File: src/rtl/fp_pkg.sv
// fp_pkg: format constants and FSM state type shared by both ends of the
// fpcvt datapath (linear-to-float converter and float-to-linear expander).
//   8-bit code: [SIGN_BIT] sign, [EXP_LSB +: EXP_W] exponent, [SIG_W-1:0] significand.
package fp_pkg;
  localparam int EXP_W    = 3;
  localparam int SIG_W    = 4;
  localparam int LIN_W    = 12;
  localparam int CODE_W   = 1 + EXP_W + SIG_W;
  localparam int SIGN_BIT = 7;
  localparam int EXP_LSB  = 4;

  typedef enum logic [1:0] {
    IDLE  = 2'd0,
    SHIFT = 2'd1,
    DONE  = 2'd2
  } state_t;
endpackage

File: src/rtl/fp_expand.sv
// fp_expand: expands an 8-bit compressed float code into a LIN_W-bit two's
// complement value d = +/-(significand << exponent), one shift per cycle.
// Ports:
//   clk, rst                 clock, synchronous active-high reset
//   in_valid/in_ready, f     code input handshake
//   out_valid/out_ready, d   linear result handshake
//   busy                     high whenever a code is in flight (state != IDLE)
module fp_expand #(
  parameter int EXP_W = fp_pkg::EXP_W,
  parameter int SIG_W = fp_pkg::SIG_W,
  parameter int LIN_W = fp_pkg::LIN_W
) (
  input  logic             clk,
  input  logic             rst,
  input  logic             in_valid,
  output logic             in_ready,
  input  logic [7:0]       f,
  output logic             out_valid,
  input  logic             out_ready,
  output logic [LIN_W-1:0] d,
  output logic             busy
);
  import fp_pkg::*;

  // Widest magnitude is sig_max << exp_max; with the default format that is
  // 15 << 7 = 1920, which fits in LIN_W-1 bits, so the shift never overflows.
  localparam int MAG_W = SIG_W + (1 << EXP_W) - 1;

  state_t             state, state_nxt;
  logic [MAG_W-1:0]   mag;
  logic [EXP_W-1:0]   cnt;
  logic               sgn;
  logic [LIN_W-1:0]   mag_ext;

  assign mag_ext  = LIN_W'(mag);
  assign in_ready = (state == IDLE);
  assign busy     = (state != IDLE);

  always_comb begin
    state_nxt = state;
    case (state)
      IDLE:    if (in_valid)         state_nxt = SHIFT;
      SHIFT:   if (cnt == '0)        state_nxt = DONE;
      DONE:    if (out_ready)        state_nxt = IDLE;
      default:                       state_nxt = IDLE;
    endcase
  end

  always_ff @(posedge clk) begin
    if (rst) begin
      state     <= IDLE;
      mag       <= '0;
      cnt       <= '0;
      sgn       <= 1'b0;
      d         <= '0;
      out_valid <= 1'b0;
    end else begin
      state <= state_nxt;
      case (state)
        IDLE: if (in_valid) begin
          mag <= MAG_W'(f[SIG_W-1:0]);
          cnt <= f[EXP_LSB +: EXP_W];
          sgn <= f[SIGN_BIT];
        end
        SHIFT: begin
          if (cnt != '0) begin
            mag <= mag << 1;
            cnt <= cnt - 1'b1;
          end else begin
            // A zero significand negates to zero, so -0 needs no special case.
            d         <= sgn ? -mag_ext : mag_ext;
            out_valid <= 1'b1;
          end
        end
        DONE: if (out_ready) out_valid <= 1'b0;
        default: ;
      endcase
    end
  end
endmodule

File: config.mk
export PLATFORM = ihp-sg13g2
export DESIGN_NAME = fp_expand
export DESIGN_NICKNAME = d
export VERILOG_FILES = /design/src/rtl/fp_pkg.sv /design/src/rtl/fp_expand.sv
export SDC_FILE = /design/constraint.sdc
export NUM_CORES = 1
export LEC_CHECK = 0
export ABC_AREA = 0
export BUFFER_PORTS_ARGS = -buffer_cell sg13g2_buf_2
export CAP_MARGIN = 20
export CORE_MARGIN = 20
export CORE_UTILIZATION = 38
export CTS_CLUSTER_SIZE = 6
export DETAILED_ROUTE_END_ITERATION = 16
export GPL_ROUTABILITY_DRIVEN = 0
export PLACE_DENSITY = 0.66
export RECOVER_POWER = 50
export SLEW_MARGIN = 30
export SYNTH_ARGS = -nofsm -noshare
export SYNTH_HDL_FRONTEND = slang
export SYNTH_SLANG_ARGS = --single-unit
File: constraint.sdc
create_clock -name clk -period 1 [get_ports clk]
set_input_delay 0.2 -clock clk [delete_from_list [all_inputs] [get_ports clk]]
set_output_delay 0.2 -clock clk [all_outputs]
set_load 0.02 [all_outputs]
# Word-level counts from Yosys, hierarchy flattened
# Cells that the tools add are included.
[word_totals]
regBits = 30
latchBits = 0
ramBits = 0
romBits = 0
inputBits = 12
out_inout_bits = 15
word_cells = 41
mem_count = 0
[op_classes]
add_sub_neg = 2
mul = 0
div = 0
magnitude_cmp = 0
n_eq_ne = 7
shifts = 0
n_mux = 14
bitwise_logic = 1
reduce_logical = 11
[ops]
columns = ["op", "n"]
rows = [
  ["11-bit 2-to-1 mux", 2],
  ["11-bit one-hot mux with 2 select lines", 1],
  ["12-bit 2-to-1 mux", 1],
  ["11-bit negation with 12-bit output", 1],
  ["2-bit inequality test, second input constant", 5],
  ["3-bit AND reduction", 3],
  ["2-bit 2-to-1 mux", 3],
  ["3-bit 2-to-1 mux", 2],
  ["2-bit one-hot mux with 3 select lines", 1],
  ["3-bit one-hot mux with 2 select lines", 1],
  ["2-bit nonzero test", 3],
  ["2-bit AND reduction", 2],
  ["3-bit logical NOT", 1],
  ["3-bit nonzero test", 1],
  ["3-bit by 1-bit subtractor with 3-bit output, second input constant", 1],
  ["2-bit by 1-bit == test with 1-bit output, second input constant", 1],
  ["2-bit == test, second input constant", 1],
  ["2-bit logical NOT", 1],
  ["1-bit 2-to-1 mux", 2],
  ["1-bit one-hot mux with 2 select lines", 1],
  ["1-bit inverter", 1],
]

# Logic depth before layout (Yosys ltp)
# Gate-level depths: netlist (run 1).
[logic_depth]
ltp_word = 3
depth_mapped = 6

# Worst setup path after synthesis (run 1)
# No wires, ideal clock.
[synth_path]
path_kind = "flip-flop to flip-flop"
from = "register mag[0]"
to = "register d[10]"
arrival_time_ps = 819
required_time_ps = 869
slack_ps = 49
path_stages_with_launch = 6
path_buffers = 1
period_less_slack_ps = 951
path_cell_list = "dfrbpq_1 or4_1 buf_4 nor4_2 or3_1 nand4_1"
[synth_between]
elab_chain_cells = 2
[synth_rtl]
columns = ["item", "line_no", "text"]
rows = [
  ["start, declared", "fp_expand.sv:30", "logic [MAG_W-1:0] mag;"],
  ["start signal, assigned", "fp_expand.sv:61", "mag <= MAG_W'(f[SIG_W-1:0]);"],
  ["start signal, assigned", "fp_expand.sv:67", "mag <= mag << 1;"],
  ["11-bit negation with 12-bit output", "fp_expand.sv:71", "d <= sgn ? -mag_ext : mag_ext;"],
  ["12-bit 2-to-1 mux", "fp_expand.sv:71", ""],
  ["end signal, assigned", "fp_expand.sv:71", ""],
  ["end, declared", "fp_expand.sv:20", "output logic [LIN_W-1:0] d,"],
]
# No other way between the ends.
# A chain may end at the register's enable or synchronous reset.

# Final worst setup path (run 1)
[layout_path]
from = "register mag[0]"
to = "register d[8]"
# The elaborated chain is that of the path after synthesis.

==> out/metrics.cfg, run 1 <==
[timing]
period_minus_slack_ns=0.945
worstMarginPinSlew_ns=0.165
finalHoldViolations=0
drv_fanout=0
period_share_pct=94.5
clock_skew_ns=0.00331
fmax_ghz=1.06
final-setup-viol-count=0
rsz0062_at_grt=yes
relSlewSlack_pct=93.4
whs_ns=0.157
slew_viol_final=0

[global_route]
gr-usage-all-layers_pct=4.51
globalRoute.totalOverflow=0
grt_start_max_net_pins=9
grt_pass1_wl_um=7880
antenna_found_initial=0
grt_pass1_vias=1406

[routing]
vias=1393
route.detailed.drc=0
viasPerCell=5.22
dr.pass1.iters=4
wl_um=5010
drtIter0Drc=53
wl_per_cell_um=18.8
ant_nets=0

[clock_tree]
cts_tree=built
hold_buffers=0
clk_pin_slew_ns=0.04
htreeDepth=3
cts_root_buf=buf_4
clock_latency_ns=0.22
cts_max_path_buffers=2
cts_buffers=9
cts_num_sinks=30

[flow_run]
maxCapViolCount=0

[setup_path]
cp_slowest_cell=or4_1
worstReg2RegEnd=d[8]$_SDFFE_PP0P_
path_depth=5
reg2reg_depth=5
crit_end=d[8]$_SDFFE_PP0P_
path_cells=or4_1 > buf_4 > o21ai_1 > xnor2_1 > a21oi_1
cp_data_required_time_ns=1.10
crit_fanout=5
crit_start=mag[0]$_SDFFE_PP0P_
worstPathArrival_ns=1.04
rrSetupSlack_ns=0.06
critPathLaunchType=flip-flop
criticalPathCategory=flip-flop to flip-flop
crit_family=simple AND/OR/NAND/NOR gates
slowest_delay_ns=0.24
worst-path-buf-inv=1
rr_startpoint=mag[0]$_SDFFE_PP0P_
crit_path_end_kind=flip-flop

[pwr]
p_per_area_nw_per_um2=813
ir_drop_mv=4.85
leakage_nw=232

[cells_and_area]
final_common_cell=buf_1
insertedDiodeCount=0
area_delta_synth_final_pct=26.0
drive_gt1_share_pct=15.7
final_util_pct=50.6
final_cell_mix=buf_1 (39), tiehi (30), dfrbpq_1 (29)
stdcell_count=267
nets=279

[die]
initial_core_util_pct=40.1
fp.coreArea_um2=7220
die_w_um=127
fp.dieH_um=127
ioPinCount=27
n_tap_cell=0
row_count=22
die-area_um2=16200

[yosys]
yosysTopAreaCellShare_pct=50.7
netlist_top_cells_area=dfrbpq_1 (51%), o21ai_1 (7.2%), nand2_1 (5.3%)
synth_seq_cells=30
netlist_instances=177
synth_cell_types=29
yosysTopAreaCell=dfrbpq_1
ys_seq_area_share_pct=50.7
synth_warnings=1
synthesis.area_um2=2900
avgSynthCellArea_um2=16.4

[placed_design]
dp_cells=247
port-buffer-count=26
dp_hpwl_um=3770

[status]
status=finished clean

[min_path]
holdCritPathClass=primary input to flip-flop

[state kept, by name, indices dropped and copies added, names as in the netlist]
name,flops
d,12
mag,11
cnt,3
state,2
out_valid,1
sgn,1
[final cells by class]
class                           instances  area (um^2)
Sequential cell                        30         1470
Inverter                               15         81.6
Clock inverter                          2         10.9
Multi-Input combinational cell        121         1250
Timing Repair Buffer                   60          494
Tie cell                               30          218
Fill cell                             446         3570
Clock buffer                            9          131
[kinds of logic after synthesis]
logic type / count (synthesis) / synth area share [%]
XOR/XNOR: 8 / 4.01
AO/OA/AOI/OAI: 42 / 13.8
other: 1 / 0.250
AND/OR/NAND/NOR: 67 / 22.0
multiplexers: 4 / 2.57
buffers and inverters: 25 / 6.63
flip-flops: 30 / 50.7
[timing repair]
item | 4_1_cts | 5_1_grt
setup buffers | 2 | 7
gates resized for setup | 3 | 7
setup endpoints to repair | 3 | 23
pin swaps | 1 | 9
[how the worst min path moves through the flow]
stage,from,to,slack [ns],depth (start not counted)
floorplan,mag[7]$_SDFFE_PP0P_,mag[8]$_SDFFE_PP0P_,0.27,2
global placement,d[11]$_SDFFE_PP0P_,d[11]$_SDFFE_PP0P_,0.28,2
detailed placement,d[11]$_SDFFE_PP0P_,d[11]$_SDFFE_PP0P_,0.28,2
CTS,f[7],sgn$_SDFFE_PP0P_,0.15,3
global route,f[7],sgn$_SDFFE_PP0P_,0.15,3
finish,f[7],sgn$_SDFFE_PP0P_,0.16,3
[routing by layer]
metal	part of all wire, %	GRT usage [%]	vias to the layer above	wire [um]
Metal5	0	0	-	0
Metal4	0.58	0	0	29
Metal3	45	7.51	11	2230
Metal2	55	10.9	604	2750
Metal1	-	-	778	-
[report_power, final]
part	total, mW	switching [mW]	internal [mW]
Clock	0.616	0.282	0.334
Combinational	0.547	0.304	0.243
Sequential	1.81	0.0451	1.76
Total	2.97	0.631	2.34
[per-stage QoR]
stage                      TNS, ns  area [um^2]  power (mW)  worst slack (ns)
final                            0         3650        2.97            0.0551
after detailed placement  -0.00155         3430        2.33          -0.00155
after global placement           0         3430        2.32           0.00205
after CTS                        0         3610        2.99           0.00663
after floorplan                  0         3110        2.19            0.0492
after global routing       -0.0749         3650        3.12           -0.0260
[worst min-delay path, cell delays in order]
cell and delay [ns]:
buf_2 0.06, nand3_1 0.04, a21oi_1 0.05
[cell usage after synthesis]
cell type  count
buf_1          3
nand4_1        4
buf_4          2
or2_1          2
nor4_2         2
nor3_1         4
mux2_1         3
or4_1          4
nor2b_2        1
nor3_2         1
or4_2          1
inv_1         15
tiehi          1
or3_1          2
dfrbpq_1      30
nor2_1         6
buf_8          1
nand3_1        8
o21ai_1       23
mux2_2         1
a21oi_1       15
and2_1         4
buf_2          4
nor2b_1        2
xnor2_1        8
nand2b_1       5
nand2_1       21
a221oi_1       3
a21o_1         1
No activity file was read; power rests on OpenSTA's default activity.
==> inputs of run 2 (changes only) <==
--- a/config.mk
+++ b/config.mk
@@ -5,15 +5,17 @@
 export SDC_FILE = /design/constraint.sdc
 export NUM_CORES = 1
 export LEC_CHECK = 0
-export ABC_AREA = 0
+export ABC_AREA = 1
+export ABC_CLOCK_PERIOD_IN_PS = 1000
 export BUFFER_PORTS_ARGS = -buffer_cell sg13g2_buf_2
 export CAP_MARGIN = 20
+export CORE_ASPECT_RATIO = 1.5
 export CORE_MARGIN = 20
 export CORE_UTILIZATION = 38
 export CTS_CLUSTER_SIZE = 6
 export DETAILED_ROUTE_END_ITERATION = 16
 export GPL_ROUTABILITY_DRIVEN = 0
-export PLACE_DENSITY = 0.66
+export PLACE_DENSITY = 0.67
 export RECOVER_POWER = 50
 export SLEW_MARGIN = 30
 export SYNTH_ARGS = -nofsm -noshare
==> out/metrics.cfg, run 2 <==
[setup_path]
critPathLaunchType=flip-flop
crit_path_end_kind=flip-flop
crit_start=mag[0]$_SDFFE_PP0P_
worstReg2RegEnd=d[10]$_SDFFE_PP0P_
worstPathArrival_ns=1.17
rr_startpoint=mag[0]$_SDFFE_PP0P_
reg2reg_depth=8
criticalPathCategory=flip-flop to flip-flop
crit_fanout=3
cp_data_required_time_ns=1.09
crit_end=d[10]$_SDFFE_PP0P_
rrSetupSlack_ns=-0.07

[cells_and_area]
final_cell_mix=buf_1 (45), tiehi (30), dfrbpq_1 (27)
insertedDiodeCount=0
top_regs=d x12, mag x11, cnt x3
area_delta_synth_final_pct=36.0
stdcell_count=279
drive_gt1_share_pct=20.1
max_flop_register=d
fillers=415
multi_input_area_um2=1130
nets=291
final_common_cell=buf_1
final_cell_area_um2=3700
regArea_um2=1480
largest_reg_flops=12

[pwr]
p_int_mw=2.34
switching_share_pct=21.2
power_frac_seq_pct=60.7
combinationalPowerShare_pct=18.9
leakage_nw=201
ir_drop_mv=9.59
p_per_area_nw_per_um2=804
p_clk_share_pct=20.4
switching_power_uw=631
p_total_mw=2.97

[flow_run]
maxCapViolCount=0

[timing]
period_minus_slack_ns=1.07
rsz0062_at_grt=yes
clock_skew_ns=0.00649
period_share_pct=107
final-setup-viol-count=4
finalHoldViolations=0
relSlewSlack_pct=93.4
slew_viol_final=0
drv_fanout=0
worstMarginPinSlew_ns=0.166
fmax_ghz=0.932
tns_ns=-0.138
setup_ws_ns=-0.0728

[clock_tree]
cts_root_buf=buf_4
htreeDepth=3
cts_buffers=9
clock_latency_ns=0.22
clk_pin_slew_ns=0.04
cts_max_path_buffers=2
cts_tree=built
cts_num_sinks=30

[die]
n_tap_cell=0
die-area_um2=15700
fp.coreArea_um2=6750
initial_core_util_pct=40.3
row_count=26
fp.dieH_um=144
die_w_um=109
ioPinCount=27

[routing]
viasPerCell=4.86
wl_per_cell_um=17.7
wl_metal3_um=1860
vias=1355
ant_nets=0
dr_wl_metal4_um=105
wl_metal2_um=2960
route.detailed.drc=0
wl_um=4930
drtIter0Drc=79
dr.pass1.iters=4

[global_route]
gr-usage-all-layers_pct=4.79
grt_start_max_net_pins=9
globalRoute.totalOverflow=0
antenna_found_initial=0
grt_pass1_vias=1357
grt_pass1_wl_um=7970

[status]
status=finished with violations
violations=negative setup slack

[yosys]
ys_seq_area_share_pct=54.0
yosysTopAreaCellShare_pct=54.0
synth_seq_cells=30
netlist_instances=174
synthesis.area_um2=2720
synth.most_common_cell=dfrbpq_1
synthTopCellsByCount=dfrbpq_1 (30), a21oi_1 (29), o21ai_1 (26)
netlist_top_cells_area=dfrbpq_1 (54%), a21oi_1 (9.7%), o21ai_1 (8.7%)
avgSynthCellArea_um2=15.6
synth_cell_types=22
yosysTopAreaCell=dfrbpq_1
synth-main-ff-cell=dfrbpq_1
synth_warnings=1

[placed_design]
placed_area_um2=3430
dp_hpwl_um=3940
pre_cts_slack_ns=-0.0702
dp_cells=262
port-buffer-count=26

[min_path]
holdCritPathClass=primary input to flip-flop

run 2: changes by cell type in the layout (fill, tap and decap cells not counted), moves of 3 or more:
cell	previous run	this run
a21oi_1	15	26
buf_1	39	45
nand2b_1	5	0
nor2_2	1	6
inv_2	0	4
or4_1	4	0
a21oi_2	0	3
and2_1	3	0
mux2_1	3	0
nand3_1	8	11
nor3_1	3	0
o21ai_1	23	26
run 2: cells by family after synthesis:
family | count (synthesis) | synth area share [%]
AOI/OAI and AO/OA | 58 | 19.7
xor gates and xnor gates | 8 | 4.27
buffers and inverters | 26 | 5.80
DFF | 30 | 54.0
other | 1 | 0.267
and+or+nand+nor | 51 | 15.9
run 2: power by group through the flow:
stage / Sequential (mW) / Combinational (mW) / Clock [mW]
finish: 1.80 / 0.563 / 0.607
global route: 1.81 / 0.628 / 0.674
CTS: 1.80 / 0.534 / 0.629
detailed placement: 1.82 / 0.505 / 0
global placement: 1.82 / 0.500 / 0
floorplan: 1.86 / 0.253 / 0
run 2: worst min path at each step:
stage	start	to	slack (ns)	cells past startpoint
floorplan	rst	cnt[1]$_SDFFE_PP0P_	0.25	1
global placement	d[0]$_SDFFE_PP0P_	d[0]$_SDFFE_PP0P_	0.28	2
detailed placement	d[0]$_SDFFE_PP0P_	d[0]$_SDFFE_PP0P_	0.29	2
CTS	f[0]	mag[0]$_SDFFE_PP0P_	0.17	3
global route	f[7]	sgn$_SDFFE_PP0P_	0.18	3
finish	f[0]	mag[0]$_SDFFE_PP0P_	0.18	3
run 2: cell type report:
cell class | instances | share of cell area (%)
clock buffers | 9 | 3.53
clock inverters | 2 | 0.294
inverters | 20 | 3.29
multi-input cells | 117 | 30.5
flip-flops and latches | 30 | 39.9
tie cells | 30 | 5.89
repair buffers | 71 | 16.7
run 2: timing repair:
| item | in CTS | in global routing |
|---|---|---|
| pin swaps | 0 | 4 |
| setup buffers | 4 | 4 |
| gates resized for setup | 8 | 19 |
| hold buffers | 0 | 0 |
| endpoints found under the setup margin | 14 | 25 |
| cloned | 0 | 0 |
run 2: through the flow:
stage | hold slack (ns) | utilization (%)
after floorplan | 0.253 | -
after CTS | 0.172 | 53.8
after global routing | 0.181 | 54.8
after global placement | 0.281 | 50.8
after detailed placement | 0.289 | 50.8
final | 0.183 | 54.8
run 2: metal layers:
layer   GRT usage, %  part of all wire (%)
Metal5             0                     0
Metal4             0                   2.1
Metal3          6.59                    38
Metal2          13.6                    60
run 2: worst max-delay path, cell delays in order, from the launching register on:
cell	delay, ns
dfrbpq_2	0.19
nor2_2	0.07
nand4_1	0.16
nor3_2	0.13
nand4_1	0.14
nand2_1	0.08
nand2_1	0.05
nor2b_2	0.09
nor2b_2	0.04
==> inputs of run 3 (changes only) <==
--- a/config.mk
+++ b/config.mk
@@ -5,7 +5,6 @@
 export SDC_FILE = /design/constraint.sdc
 export NUM_CORES = 1
 export LEC_CHECK = 0
-export ABC_AREA = 1
 export ABC_CLOCK_PERIOD_IN_PS = 1000
 export BUFFER_PORTS_ARGS = -buffer_cell sg13g2_buf_2
 export CAP_MARGIN = 20
@@ -15,7 +14,7 @@
 export CTS_CLUSTER_SIZE = 6
 export DETAILED_ROUTE_END_ITERATION = 16
 export GPL_ROUTABILITY_DRIVEN = 0
-export PLACE_DENSITY = 0.67
+export PLACE_DENSITY = 0.66
 export RECOVER_POWER = 50
 export SLEW_MARGIN = 30
 export SYNTH_ARGS = -nofsm -noshare
==> out/metrics.cfg, run 3 (same netlist as run 1, synthesis figures left out) <==
[pwr]
p_total_mw=3.00
leakage_nw=236
ir_drop_mv=4.17
p_per_area_nw_per_um2=820

[timing]
period_share_pct=97.1
setup_ws_ns=0.0286
worstMarginPinSlew_ns=0.166
clock_skew_ns=0.00829
slew_viol_final=0
relSlewSlack_pct=93.4
final-setup-viol-count=0
drv_fanout=0
rsz0062_at_grt=yes
tns_ns=0
finalHoldViolations=0
fmax_ghz=1.03
period_minus_slack_ns=0.971

[cells_and_area]
top_regs=d x12, mag x11, cnt x3
max_flop_register=d
final_common_cell=buf_1
stdcell_count=266
fillers=446
largest_reg_flops=12
insertedDiodeCount=0
area_delta_synth_final_pct=26.0
drive_gt1_share_pct=16.2
final_cell_mix=buf_1 (40), tiehi (30), dfrbpq_1 (27)
nets=278

[setup_path]
crit_fanout=5
crit_path_end_kind=flip-flop
worstPathArrival_ns=1.07
criticalPathCategory=flip-flop to flip-flop
critPathLaunchType=flip-flop
reg2reg_depth=5
cp_data_required_time_ns=1.10

[die]
n_tap_cell=0
die-area_um2=16400
die_w_um=111
fp.coreArea_um2=7250
fp.dieH_um=147
row_count=27
ioPinCount=27
initial_core_util_pct=40.0

[global_route]
grt_start_max_net_pins=9
antenna_found_initial=0
gr-usage-all-layers_pct=4.50
metal3_usage_pct=6.35
globalRoute.totalOverflow=0
grt_util_metal4_pct=0
grt_util_metal2_pct=12.4
busiest_layer=Metal2
grt_pass1_wl_um=7930
grt_pass1_vias=1354

[placed_design]
dp_cells=248
port-buffer-count=26
dp_hpwl_um=3950
pre_cts_slack_ns=-0.00826

[routing]
wl_per_cell_um=19.0
dr.pass1.iters=4
route.detailed.drc=0
ant_nets=0
viasPerCell=5.28
drtIter0Drc=51
wl_um=5050
vias=1405

[clock_tree]
cts_buffers=9
cts_max_path_buffers=2
clock_latency_ns=0.22
clk_pin_slew_ns=0.04
cts_tree=built
cts_num_sinks=30
htreeDepth=3
cts_root_buf=buf_4

[status]
status=finished clean

[min_path]
holdCritPathClass=primary input to flip-flop
holdPathStages=3

[flow_run]
maxCapViolCount=0

[run 3: where the power goes]
| part | internal [mW] | switching (mW) | total (mW) |
|---|---|---|---|
| logic | 0.256 | 0.310 | 0.566 |
| registers | 1.77 | 0.0462 | 1.81 |
| clock network | 0.334 | 0.285 | 0.619 |
| total | 2.35 | 0.641 | 3.00 |
[run 3: layout make-up]
| class | instances | area [um^2] | area share (%) |
|---|---|---|---|
| flip-flops and latches | 30 | 1480 | 40.4 |
| multi-input cells | 121 | 1250 | 34.2 |
| repair buffers | 59 | 488 | 13.4 |
| tie cells | 30 | 218 | 5.96 |
| clock buffers | 9 | 131 | 3.58 |
| inverters | 15 | 81.6 | 2.24 |
| clock inverters | 2 | 10.9 | 0.298 |
[run 3: what timing repair did]
item	CTS	global route
setup buffers	1	6
gates resized for setup	3	10
setup endpoints to repair	4	23
pin swaps	1	7
hold buffers	0	0
[run 3: stage by stage]
step / hold slack, ns / utilization, % / cell area [um^2]
5_1_grt: 0.133 / 50.4 / 3650
4_1_cts: 0.148 / 49.5 / 3590
2_1_floorplan: 0.271 / - / 3110
3_3_place_gp: 0.280 / 47.3 / 3430
6_report: 0.156 / 50.4 / 3650
3_5_place_dp: 0.294 / 47.3 / 3430
[run 3: worst paths after layout]
kind	slack [ns]	from	to
worst max-delay path	0.03	mag[3]$_SDFFE_PP0P_	d[8]$_SDFFE_PP0P_
worst min-delay path	0.16	f[7]	sgn$_SDFFE_PP0P_
worst max register to register	0.03	mag[3]$_SDFFE_PP0P_	d[8]$_SDFFE_PP0P_
worst min register to register	0.29	d[11]$_SDFFE_PP0P_	d[11]$_SDFFE_PP0P_
[run 3: routing by layer]
layer	part of all wire [%]	wire, um
Metal2	58	2910
Metal3	40	2010
Metal4	2.7	136
Metal5	0	0
[run 3: worst max-delay path, stage by stage (launching register included)]
cell      delay (ns)
dfrbpq_1        0.18
or4_1           0.25
buf_4           0.11
o21ai_1         0.11
xnor2_1         0.12
a21oi_1         0.08
